File: src/rtl/ma_sched_pkg.sv
// ma_sched_pkg -- shared types and sizing helpers for the tile scheduler.
//   sched_state_e    : scheduler FSM states
//   GUARD_CYCLES     : idle cycles between a tile's last result row and the next fetch
//   timeout_cycles() : OUT_WAIT watchdog limit (only used when MA_SCHED_TIMEOUT_EN is defined)
//   fifo_depth()     : result FIFO depth, two full tiles of output rows
package ma_sched_pkg;

  typedef enum logic [3:0] {
    IDLE,
    W_FETCH,
    W_BURST,
    X_FETCH,
    X_WAIT,
    X_BURST,
    OUT_WAIT,
    GUARD,
    DONE
  } sched_state_e;

  localparam int GUARD_CYCLES = 1;

  function automatic int timeout_cycles(input int mesh_length);
    return 4 * mesh_length + 8;
  endfunction

  function automatic int fifo_depth(input int mesh_length);
    return 2 * mesh_length;
  endfunction

endpackage

File: src/rtl/ma_result_fifo.sv
// ma_result_fifo -- synchronous FIFO holding mesh result rows.
//   clk, rst_n : clock, asynchronous active-low reset (flushes pointers/count)
//   push, din  : write request and data; dropped when full unless a pop frees a slot
//   pop        : read request; ignored when empty
//   dout       : head entry, forced to 0 while empty
//   full, empty, free : occupancy status; free = DEPTH - count
// DEPTH must be a power of two so the pointers wrap naturally.
module ma_result_fifo #(
  parameter int WIDTH = 128,
  parameter int DEPTH = 8,
  localparam int AW = $clog2(DEPTH),
  localparam int CW = $clog2(DEPTH + 1)
) (
  input  logic             clk,
  input  logic             rst_n,
  input  logic             push,
  input  logic [WIDTH-1:0] din,
  input  logic             pop,
  output logic [WIDTH-1:0] dout,
  output logic             full,
  output logic             empty,
  output logic [CW-1:0]    free
);

  logic [WIDTH-1:0] mem [DEPTH];
  logic [AW-1:0]    wr_ptr, rd_ptr;
  logic [CW-1:0]    count;
  logic             do_push, do_pop;

  assign empty   = (count == '0);
  assign full    = (count == CW'(DEPTH));
  assign free    = CW'(DEPTH) - count;
  assign do_pop  = pop & ~empty;
  // A simultaneous pop frees the slot the push needs.
  assign do_push = push & (~full | do_pop);
  assign dout    = empty ? '0 : mem[rd_ptr];

  always_ff @(posedge clk or negedge rst_n) begin
    if (!rst_n) begin
      wr_ptr <= '0;
      rd_ptr <= '0;
      count  <= '0;
    end else begin
      if (do_push) wr_ptr <= wr_ptr + AW'(1);
      if (do_pop)  rd_ptr <= rd_ptr + AW'(1);
      case ({do_push, do_pop})
        2'b10:   count <= count + CW'(1);
        2'b01:   count <= count - CW'(1);
        default: ;
      endcase
    end
  end

  // Storage needs no reset: entries are only visible once written.
  always_ff @(posedge clk) begin
    if (do_push) mem[wr_ptr] <= din;
  end

endmodule

File: src/rtl/ma_tile_scheduler.sv
// ma_tile_scheduler -- sequences weight/image bursts into the systolic mesh and
// collects result rows into a FIFO.
//   clk, rst_n                 : clock, asynchronous active-low reset
//   cmd_valid/ready, cmd_tiles : job command (number of image tiles)
//   w_valid/ready, w_data      : weight row stream from upstream
//   x_valid/ready, x_data      : image row stream from upstream
//   ma_weight(_load)           : registered weight burst to the mesh
//   ma_image(_load)            : registered image burst to the mesh
//   ma_out_valid_image/data    : mesh result rows
//   y_valid/ready, y_data      : result row stream out of the FIFO
//   done                       : one-cycle job-complete pulse
//   err                        : sticky error, cleared by the next accepted command
// Optional build macro MA_SCHED_TIMEOUT_EN adds an OUT_WAIT watchdog that aborts
// the job with err set when the mesh fails to return a tile in time.
module ma_tile_scheduler
  import ma_sched_pkg::*;
#(
  parameter int DATA_LENGTH = 8,
  parameter int MESH_LENGTH = 4,
  parameter int ACC_LENGTH  = 32,
  parameter int TILE_CNT_W  = 8
) (
  input  logic                              clk,
  input  logic                              rst_n,
  input  logic                              cmd_valid,
  output logic                              cmd_ready,
  input  logic [TILE_CNT_W-1:0]             cmd_tiles,
  input  logic                              w_valid,
  output logic                              w_ready,
  input  logic [DATA_LENGTH*MESH_LENGTH-1:0] w_data,
  input  logic                              x_valid,
  output logic                              x_ready,
  input  logic [DATA_LENGTH*MESH_LENGTH-1:0] x_data,
  output logic [DATA_LENGTH*MESH_LENGTH-1:0] ma_weight,
  output logic [DATA_LENGTH*MESH_LENGTH-1:0] ma_image,
  output logic                              ma_weight_load,
  output logic                              ma_image_load,
  input  logic                              ma_out_valid_image,
  input  logic [ACC_LENGTH*MESH_LENGTH-1:0]  ma_out_data,
  output logic                              y_valid,
  input  logic                              y_ready,
  output logic [ACC_LENGTH*MESH_LENGTH-1:0]  y_data,
  output logic                              done,
  output logic                              err
);

  localparam int ROW_W      = DATA_LENGTH * MESH_LENGTH;
  localparam int OUT_W      = ACC_LENGTH * MESH_LENGTH;
  localparam int RC_W       = $clog2(MESH_LENGTH);
  localparam int FIFO_DEPTH = fifo_depth(MESH_LENGTH);
  localparam int FC_W       = $clog2(FIFO_DEPTH + 1);
  localparam int TMO        = timeout_cycles(MESH_LENGTH);
  localparam int TMR_W      = $clog2(TMO + 1);
  localparam logic [RC_W-1:0] LAST_ROW = RC_W'(MESH_LENGTH - 1);

  sched_state_e                      state, state_d;
  logic [RC_W-1:0]                   row_cnt, row_cnt_d, row_nxt;
  logic [TILE_CNT_W-1:0]             tiles_left, tiles_d;
  logic [TMR_W-1:0]                  tmr, tmr_d;
  logic                              err_d;
  logic                              wl_d, il_d;
  logic [ROW_W-1:0]                  mw_d, mi_d;

  // Single staging buffer shared by weight and image sets; only written in the
  // FETCH states, so a burst always reads a stable set.
  logic [MESH_LENGTH-1:0][ROW_W-1:0] stage;
  logic                              stage_we;
  logic [ROW_W-1:0]                  stage_din;

  logic                              fifo_push, fifo_full, fifo_empty;
  logic [FC_W-1:0]                   fifo_free;

  assign row_nxt   = row_cnt + RC_W'(1);
  assign cmd_ready = (state == IDLE);
  assign done      = (state == DONE);
  assign y_valid   = ~fifo_empty;
  assign stage_din = (state == W_FETCH) ? w_data : x_data;

  always_ff @(posedge clk) begin
    if (stage_we) stage[row_cnt] <= stage_din;
  end

  always_ff @(posedge clk or negedge rst_n) begin
    if (!rst_n) begin
      state          <= IDLE;
      row_cnt        <= '0;
      tiles_left     <= '0;
      tmr            <= '0;
      err            <= 1'b0;
      ma_weight_load <= 1'b0;
      ma_image_load  <= 1'b0;
      ma_weight      <= '0;
      ma_image       <= '0;
    end else begin
      state          <= state_d;
      row_cnt        <= row_cnt_d;
      tiles_left     <= tiles_d;
      tmr            <= tmr_d;
      err            <= err_d;
      ma_weight_load <= wl_d;
      ma_image_load  <= il_d;
      ma_weight      <= mw_d;
      ma_image       <= mi_d;
    end
  end

  // Mesh pins are registered: the cycle that completes a FETCH (or leaves
  // X_WAIT) already loads row 0, and each burst cycle preloads the next row,
  // so the strobe is high for exactly MESH_LENGTH back-to-back cycles.
  always_comb begin
    state_d   = state;
    row_cnt_d = row_cnt;
    tiles_d   = tiles_left;
    tmr_d     = tmr;
    err_d     = err;
    wl_d      = 1'b0;
    il_d      = 1'b0;
    mw_d      = '0;
    mi_d      = '0;
    w_ready   = 1'b0;
    x_ready   = 1'b0;
    stage_we  = 1'b0;
    fifo_push = 1'b0;

    case (state)
      IDLE: begin
        if (cmd_valid) begin
          tiles_d   = cmd_tiles;
          err_d     = 1'b0;
          row_cnt_d = '0;
          state_d   = W_FETCH;
        end
      end

      W_FETCH: begin
        w_ready = 1'b1;
        if (w_valid) begin
          stage_we = 1'b1;
          if (row_cnt == LAST_ROW) begin
            row_cnt_d = '0;
            wl_d      = 1'b1;
            mw_d      = stage[0];
            state_d   = W_BURST;
          end else begin
            row_cnt_d = row_nxt;
          end
        end
      end

      W_BURST: begin
        if (row_cnt == LAST_ROW) begin
          row_cnt_d = '0;
          state_d   = (tiles_left == '0) ? DONE : X_FETCH;
        end else begin
          row_cnt_d = row_nxt;
          wl_d      = 1'b1;
          mw_d      = stage[row_nxt];
        end
      end

      X_FETCH: begin
        x_ready = 1'b1;
        if (x_valid) begin
          stage_we = 1'b1;
          if (row_cnt == LAST_ROW) begin
            row_cnt_d = '0;
            state_d   = X_WAIT;
          end else begin
            row_cnt_d = row_nxt;
          end
        end
      end

      // Holding here until a whole tile of results fits is what makes FIFO
      // overflow unreachable in normal operation.
      X_WAIT: begin
        if (fifo_free >= FC_W'(MESH_LENGTH)) begin
          row_cnt_d = '0;
          il_d      = 1'b1;
          mi_d      = stage[0];
          state_d   = X_BURST;
        end
      end

      X_BURST: begin
        if (row_cnt == LAST_ROW) begin
          row_cnt_d = '0;
          tmr_d     = '0;
          state_d   = OUT_WAIT;
        end else begin
          row_cnt_d = row_nxt;
          il_d      = 1'b1;
          mi_d      = stage[row_nxt];
        end
      end

      OUT_WAIT: begin
        if (ma_out_valid_image) begin
          fifo_push = 1'b1;
          row_cnt_d = row_nxt;
        end
        if (ma_out_valid_image && row_cnt == LAST_ROW) begin
          row_cnt_d = '0;
          tiles_d   = tiles_left - 1'b1;
          tmr_d     = '0;
          state_d   = GUARD;
        end
`ifdef MA_SCHED_TIMEOUT_EN
        else if (tmr == TMR_W'(TMO - 1)) begin
          err_d     = 1'b1;
          row_cnt_d = '0;
          tmr_d     = '0;
          state_d   = DONE;
        end else begin
          tmr_d = tmr + TMR_W'(1);
        end
`endif
      end

      // Lets the mesh drop out of its output phase before the next image load.
      GUARD: begin
        if (tmr == TMR_W'(GUARD_CYCLES - 1)) begin
          tmr_d   = '0;
          state_d = (tiles_left != '0) ? X_FETCH : DONE;
        end else begin
          tmr_d = tmr + TMR_W'(1);
        end
      end

      DONE: state_d = IDLE;

      default: state_d = IDLE;
    endcase

    // Error sources are applied last so they win over the command-accept clear.
    if (ma_out_valid_image && state != OUT_WAIT) err_d = 1'b1;
    if (fifo_push && fifo_full && !(y_ready && !fifo_empty)) err_d = 1'b1;
  end

  ma_result_fifo #(
    .WIDTH (OUT_W),
    .DEPTH (FIFO_DEPTH)
  ) u_fifo (
    .clk   (clk),
    .rst_n (rst_n),
    .push  (fifo_push),
    .din   (ma_out_data),
    .pop   (y_ready),
    .dout  (y_data),
    .full  (fifo_full),
    .empty (fifo_empty),
    .free  (fifo_free)
  );

endmodule

File: config.mk
export PLATFORM = ihp-sg13g2
export DESIGN_NAME = ma_tile_scheduler
export DESIGN_NICKNAME = d
export VERILOG_FILES = /design/src/rtl/ma_sched_pkg.sv /design/src/rtl/ma_result_fifo.sv /design/src/rtl/ma_tile_scheduler.sv
export SDC_FILE = /design/constraint.sdc
export NUM_CORES = 1
export LEC_CHECK = 0
export BUFFER_PORTS_ARGS = -buffer_cell sg13g2_buf_4
export CAP_MARGIN = 20
export CORE_ASPECT_RATIO = 2
export CORE_UTILIZATION = 30
export CTS_BUF_LIST = sg13g2_buf_16
export CTS_CLUSTER_DIAMETER = 50
export DETAILED_ROUTE_END_ITERATION = 8
export GPL_TIMING_DRIVEN = 0
export MAX_ROUTING_LAYER = Metal4
export SLEW_MARGIN = 0
export SYNTH_ARGS = -nofsm -noshare
export SYNTH_HDL_FRONTEND = slang
export SYNTH_HIERARCHICAL = 1
export SYNTH_SLANG_ARGS = --single-unit
export TNS_END_PERCENT = 30
File: constraint.sdc
create_clock -name clk -period 5.4 [get_ports clk]
set_clock_uncertainty 0.15 [all_clocks]
set_input_delay 0.54 -clock clk [delete_from_list [all_inputs] [get_ports clk]]
set_output_delay 0.54 -clock clk [all_outputs]
set_load 0.02 [all_outputs]
Word level (Yosys, flattened, before mapping)
Memory sizes are Yosys's and may differ from the RTL's.
Index checks and enable logic that the tools add are counted.
{ "totals": {"mem_bits_rw": 1024, "memories": 1, "word_cells": 144, "reg_bits": 224} }
{ "memory_table": {"columns": ["name", "words", "word_bits", "rd", "rd_clocked_by_memory_dff", "write_ports", "line", "rtl"], "rows": [
  ["u_fifo.mem", 8, 128, 1, 0, 1, "ma_result_fifo.sv:25", "logic [WIDTH-1:0] mem [DEPTH];"]
]} }
{ "op_classes": {"add_sub_neg": 8, "n_eq_ne": 24, "n_mux": 61, "n_reduce_logical": 25, "magnitude_cmp": 4, "bitwise": 5} }
{ "ops": {"columns": ["cell", "count"], "rows": [
  ["$mux 32", 7],
  ["$bwmux 128", 1],
  ["$mux 128", 1],
  ["$pmux 32 s2", 2],
  ["$bmux 32 s2", 1],
  ["$demux 32 s2", 1],
  ["$mux 4", 12],
  ["$pmux 4 s8", 1],
  ["$ne 2x2->1 const B", 9],
  ["$eq 4x3->1 const B", 4],
  ["$mux 1", 16],
  ["$mux 8", 2],
  ["$pmux 8 s2", 1],
  ["$mux 5", 3],
  ["$pmux 5 s3", 1],
  ["$mux 2", 7],
  ["$pmux 2 s6", 1],
  ["$reduce_and 10->1", 1],
  ["$reduce_bool 3->1", 3],
  ["$eq 4x2->1 const B", 2],
  ["$eq 4x4->1 const B", 2],
  ["$logic_not 4->1", 2],
  ["$logic_not 8->1", 1],
  ["$pmux 4 s2", 1],
  ["other kinds (30)", 45]
]} }

Depth between registers and ports, before layout
Gate-level depths: netlist of the first run.
{ "depth": {"word_depth": 7, "mapped_depth": 12, "mapped_depth_nobuf": 7} }

Hierarchy
The synthesis of the first run kept the hierarchy.
{ "modules_own_cells": {"columns": ["module", "cells_per_inst", "area_per_inst_um2", "n_inst"], "rows": [
  ["ma_result_fifo", 2993, 87581.7, 1],
  ["ma_tile_scheduler", 781, 17788.8, 1]
]} }

Worst setup path after synthesis of the first run
No wires, ideal clock.
{ "synth_path": {"path_type": "register to register", "start": "register state[1]", "end": "memory u_fifo.mem[7][100]", "required_ns": 5.128, "path_stages_with_launch": 13, "setup_slack_ns": 3.609, "setup_time_ns": 0.122, "period_less_slack_ns": 1.791, "arrival_time_ns": 1.519, "n_path_buf": 6, "cell_sequence": "dfrbpq_1 -> buf_8 -> nand2b_1 -> nor2_2 -> buf_2 -> and2_1 -> buf_4 -> nand3_1 -> nor3_1 -> buf_2 -> buf_8 -> buf_8 -> mux2_1"} }
{ "synth_via": {"elab_chain_len": 5} }
{ "synth_lines": {"columns": ["item", "line", "rtl"], "rows": [
  ["start, declared", "ma_tile_scheduler.sv:56", "sched_state_e state, state_d;"],
  ["start signal, assigned", "ma_tile_scheduler.sv:95", "state <= state_d;"],
  ["$eq 4x3->1", "ma_tile_scheduler.sv:125", "case (state)"],
  ["$mux 1", "ma_tile_scheduler.sv:125", null],
  ["net fifo_push", "ma_tile_scheduler.sv:70", "logic fifo_push, fifo_full, fifo_empty;"],
  ["$and 1x1->1", "ma_result_fifo.sv:35", "assign do_push = push & (~full | do_pop);"],
  ["$mux 1", "ma_result_fifo.sv:56", "if (do_push) mem[wr_ptr] <= din;"],
  ["$mux 1 (implied by the code)", "ma_result_fifo.sv:56", null],
  ["end, declared", "ma_result_fifo.sv:25", null]
]} }
The timed path passes the listed nets, and every way through them passes these cells.

Worst setup path in the final report of the first run
{ "layout_path": {"start": "register u_fifo.count[3]", "end": "output y_data[99]"} }
{ "layout_via": {"elab_chain_len": 2} }
{ "layout_lines": {"columns": ["item", "line", "rtl"], "rows": [
  ["start, declared", "ma_result_fifo.sv:27", "logic [CW-1:0] count;"],
  ["start signal, assigned", "ma_result_fifo.sv:47", "2'b10: count <= count + CW'(1);"],
  ["start signal, assigned", "ma_result_fifo.sv:48", "2'b01: count <= count - CW'(1);"],
  ["$logic_not 4->1", "ma_result_fifo.sv:30", "assign empty = (count == '0);"],
  ["net fifo_empty", "ma_tile_scheduler.sv:70", null],
  ["$mux 128", "ma_result_fifo.sv:36", "assign dout = empty ? '0 : mem[rd_ptr];"],
  ["end, declared", "ma_tile_scheduler.sv:42", "output logic [ACC_LENGTH*MESH_LENGTH-1:0] y_data,"]
]} }
The timed path passes the listed nets, and every way through them passes these cells.

==> metrics.txt, run 1 <==
outcome=finished clean; final hold violations=0; DR vias=34760; CTS tree=done; CP startpoint=u_fifo/count[3]; die footprint=396000 um2; die height=873 um; critical path class=reg -> out; number of global-route vias before repair=38627; mean area per synthesized cell=27.9 um2; max-fanout violation count=0; Final Instance Area=130000 um2; share of layout cells above drive strength 1=13.6%; GP Congestion=0.681; DRC errors left=0; CP peak stage delay=0.46 ns; CORE AREA=350000 um2; nets=5866; required time worst endpoint=4.71 ns; CTS Sinks=1248; first-pass GRT wire length=340000 um; Hold Buf Count CTS=0; Setup violations, final=0; placed instance count=5449; Post-CTS Setup Bufs=0; Reg2Reg Depth=17; CP max FO=8; Worst Path Buf+Inv=10; initial antenna violation count=13; Worst R2R End=u_fifo/mem[7][107]; DR WL/cell=41.8 um; Die Width=454 um; Max Clk Rate=0.281 GHz; Post-DRT Antenna Nets=0; critical path depth in cells=13; Max H-tree Level=5; max-slew violations=0; Setup TNS=0 ns; Pleak=14800 nW; largest net degree at the start of global routing=11; grt ovf=0; Clock Tree Root=buf_16; Max Root-Sink Buffers=4; VDD IR-drop max=0.00510 V; Setup crit end=y_data[99]; number of I/O pins=407; r2r setup slk=1.91 ns; RSZ-0062 raised after global routing=false; Layout area overhead=23.6%; Crit path max-delay family=buffers and inverters; CP most frequent cell=buf_4; dpl cell area=120000 um2; DRT Pass-1 Iters=4; worst-skew pair later-pin latency=0.39 ns; overall routed net length=239000 um; worst rel slew slack=76.0%; Worst Path Arrival=2.87 ns; worst reg2reg startpoint=state[1]; clock period minus worst slack=3.56 ns; Fillers=20664; Rows=221; cell chain of the critical path=buf_4 -> buf_4 -> buf_1 -> nor4_2 -> nor2b_1 -> buf_4 -> buf_8 -> buf_1 -> buf_4 -> buf_1 -> a22oi_1 -> inv_1 -> buf_4; GRT Total Usage=10.5%; CP Launch Type=register; final period utilization=65.9%; CTS clock-pin slew for the worst setup and hold paths=0.02 ns; worst hold path type=reg -> reg; port bufs=278; Critical Path Slowest Stage Cell=buf_1; Worst-Margin Slew=0.602 ns; clock buffers created by TritonCTS=207; fin cells=5715; worst hold margin=0.132 ns; Cell Pwr Density=284 nW/um2; Synth Instances=3772; initial DRC count=1720; Gates resized, CTS repair=0; Cell Area, Synth=105000 um2; total of max-cap violations=0; Final HPWL DP=186000 um; crit end category=output pin; drt via density=6.08; Syn. warnings=4; Final Util=37.3%; # Taps=0; Starting Density=30.1%
power breakdown:
group          total, mW  switching (mW)  internal, mW
Combinational       8.86            3.59          5.26
Sequential          18.8            1.24          17.6
Clock               9.28            3.03          6.24
Total               37.0            7.86          29.1
registers in the layout (all words and copies together), names as in the netlist, 4 cells and up:
| name | flops |
|---|---|
| state | 4 |
| ma_weight | 32 |
| ma_image | 32 |
| u_fifo/mem | 1024 |
| u_fifo/count | 4 |
| tiles_left | 8 |
| tmr | 5 |
| stage | 128 |
metal layers:
layer   vias to the layer above  part of all wire (%)  track usage, %  wire length [um]
Metal2                    16630                    58            20.2            139000
Metal3                      427                    40            11.0             95500
Metal1                    17703                     -               -                 -
Metal5                        -                     0               -                 0
Metal4                        0                   1.7           0.140              4000
per-stage QoR:
step | setup slack, ns | power [mW]
3_3_place_gp | 2.74 | 27.2
6_report | 1.84 | 37.0
5_1_grt | 1.38 | 38.3
3_5_place_dp | 1.89 | 27.9
2_1_floorplan | 3.61 | 25.0
4_1_cts | 1.57 | 37.2
how the worst min path moves through the flow:
stage	start	end	slack, ns	cells past startpoint
2_1_floorplan	tiles_left[7]	state[3]	0.11	1
3_3_place_gp	tiles_left[7]	state[3]	0.12	1
3_5_place_dp	tiles_left[7]	state[3]	0.12	1
4_1_cts	cmd_tiles[2]	tiles_left[2]	0.07	3
5_1_grt	cmd_tiles[2]	tiles_left[2]	0.05	3
6_report	tiles_left[7]	state[3]	0.13	1
layout make-up:
class	count	area (um2)	share of cell area, %
Sequential cell	1248	61100	46.9
Multi-Input combinational cell	1963	36700	28.2
Clock buffer	231	10500	8.04
Tie cell	1152	8360	6.42
Buffer	411	6680	5.13
Timing Repair Buffer	528	5850	4.49
Inverter	148	818	0.628
Clock inverter	22	167	0.128
Antenna cell	12	65.3	0.0501
layout by cell type, fill, tap and decap left out, types with 3 or more instances in the layout:
master,count
inv_4,9
a22oi_1,165
nand4_1,4
or2_1,5
nand2_1,80
nand2_2,6
mux2_1,1222
a21o_1,6
mux4_1,256
nor3_1,9
nor2_1,21
and3_1,7
nor4_1,5
nand2b_1,6
buf_4,331
nor2b_1,3
antennanp,12
nor3_2,3
xor2_1,3
buf_1,427
buf_8,88
dfrbpq_1,1248
buf_16,278
o21ai_1,99
or3_1,4
inv_1,155
xnor2_1,4
inv_2,6
nand3_1,15
buf_2,46
tiehi,1152
and2_1,11
nor4_2,5
a21oi_1,12
Note: power is estimated with default switching activity, not from simulation.
==> run 2: changes to the inputs <==
Clock period 5.4 ns to 3 ns, I/O delays scaled along.
==> metrics.txt, run 2 (synthesis gave the netlist of run 1 again) <==
Max Root-Sink Buffers=4 (unchanged); first-pass GRT wire length=343000 um (+0.91%); required time worst endpoint=3.12 ns (-1.59 ns); Setup TNS=0 ns (unchanged); share of layout cells above drive strength 1=14.5% (+0.84 points); Reg2Reg Depth=16 (-1); Largest register FFs=1024 (unchanged); port bufs=278 (unchanged); pre-CTS setup slack=-0.507 ns (-2.40 ns); nets=6039 (+2.9%); CP Launch Type=register; CP peak stage delay=0.27 ns (-0.19 ns); DRC errors left=0 (unchanged); number of global-route vias before repair=39357 (+1.9%); clock period minus worst slack=2.82 ns; Max H-tree Level=5 (unchanged); die height=873 um (unchanged); drt via density=6.01 (-1.1%); CTS Sinks=1248 (unchanged); Post-DRT Antenna Nets=0 (unchanged); Hold Startpoint=tiles_left[7]; biggest regs=u_fifo/mem x1024, stage x128; clock buffers created by TritonCTS=207 (unchanged); final hold violations=0 (unchanged); worst hold path type=reg -> reg; Die Width=454 um (unchanged); Starting Density=30.1% (unchanged); WHS Path Cells=1 (unchanged); CP most frequent cell=buf_2; total of max-cap violations=0 (unchanged); initial DRC count=1841 (+7.0%); VDD IR-drop max=0.00947 V (+85%); RSZ-0062 raised after global routing=false; Worst Path Arrival=2.94 ns (+0.07 ns); placed instance count=5449 (unchanged); max-slew violations=0 (unchanged); Worst-Margin Slew=0.492 ns (-0.110 ns); worst rel slew slack=80.4% (+4.4 points); setup ws final=0.178 ns (-1.66 ns); max-fanout violation count=0 (unchanged); largest net degree at the start of global routing=11 (unchanged); # Taps=0 (unchanged); worst hold margin=0.131 ns (-0.000546 ns); worst reg2reg startpoint=state[1]; fin cells=5885 (+3.0%); CORE AREA=350000 um2 (unchanged); GP Congestion=0.681 (unchanged); Pleak=14600 nW (-0.83%); CTS tree=done; GRT Total Usage=10.5% (+0.049 points); Layout area overhead=26.5%; Worst R2R End=u_fifo/mem[4][122]; outcome=finished clean; crit end category=register; Setup violations, final=0 (unchanged); DR vias=35392 (+1.8%); grt ovf=0 (unchanged); most common cell after layout, fill and taps aside=dfrbpq_1; Max Clk Rate=0.354 GHz; Most flops, register=u_fifo/mem; Rows=221 (unchanged); DRT Pass-1 Iters=5 (+1); Clock Tree Root=buf_16; r2r setup slk=0.18 ns (-1.73 ns); worst-skew pair later-pin latency=0.39 ns (about the same); final period utilization=94.1%; overall routed net length=240000 um (+0.65%); Critical Path Slowest Stage Cell=buf_1; Final HPWL DP=186000 um (unchanged); initial antenna violation count=12 (-1); critical path class=reg -> reg; CP max FO=8 (unchanged); cell chain of the critical path=buf_8 -> buf_2 -> nand2b_1 -> nor2_2 -> buf_2 -> buf_2 -> and2_1 -> inv_1 -> nor2_1 -> and3_2 -> buf_8 -> buf_16 -> buf_2 -> buf_8 -> buf_1 -> mux2_1; most frequent cells in the layout=1248 x dfrbpq_1, 1222 x mux2_1, 1152 x tiehi; Fillers=20483 (-0.88%); CTS clock-pin slew for the worst setup and hold paths=0.03 ns (about the same); Cell Pwr Density=501 nW/um2 (+76%); number of I/O pins=407 (unchanged); Hold EP=state[3]; die footprint=396000 um2 (unchanged); DR WL/cell=40.8 um (-2.3%)
run 2: worst max-delay path: cells and delay by family, from the launching register on:
family                 cells  cell delay (ns)
buffers and inverters     10             1.36
and+or+nand+nor            5             0.71
DFF                        1             0.24
muxes                      1             0.23
run 2: power breakdown:
group,internal (mW),total (mW),switching (mW)
combinational,9.62,16.1,6.52
sequential,31.7,33.9,2.23
clock,11.2,16.7,5.44
total,52.5,66.8,14.2
run 2: worst max-delay path by stage:
stage / startpoint / endpoint
2_1_floorplan: state[1] / u_fifo/mem[7][100]
3_3_place_gp: u_fifo/rd_ptr[1] / y_data[87]
3_5_place_dp: state[1] / u_fifo/mem[7][111]
4_1_cts: u_fifo/rd_ptr[1] / y_data[87]
5_1_grt: state[3] / u_fifo/mem[4][122]
6_report: state[1] / u_fifo/mem[4][122]
run 2: per-stage QoR:
step                total power, mW  util, %  area, um2
floorplan                      44.9        -     114000
global placement               49.0     33.7     118000
detailed placement             50.1     34.2     120000
CTS                            67.0     38.0     133000
global route                   69.1     38.1     133000
finish                         66.8     38.1     133000
run 2: final cells by class:
type	count	area [um2]	share of cell area, %
clock inverters	22	167	0.125
tie cells	1152	8360	6.28
multi-input cells	1963	36700	27.6
diodes	9	49.0	0.0368
plain buffers	411	6690	5.02
flip-flops and latches	1248	61100	45.9
repair buffers	701	8820	6.62
inverters	148	818	0.614
clock buffers	231	10500	7.86
run 2: routing by layer:
layer	wire, um	GRT usage, %	part of all wire (%)	vias to the layer above
Metal5	0	-	0	-
Metal4	4090	0.154	1.7	0
Metal3	95500	11.0	40	458
Metal2	141000	20.4	59	16917
Metal1	-	-	-	18017
run 2: timing repair:
action,in CTS,in global routing
endpoints found under the hold margin,1047,19
pin swaps,4,2
setup buffers,3,0
resized for setup,42,39
hold buffers,153,17
endpoints found under the setup margin,359,336
cloned,0,0
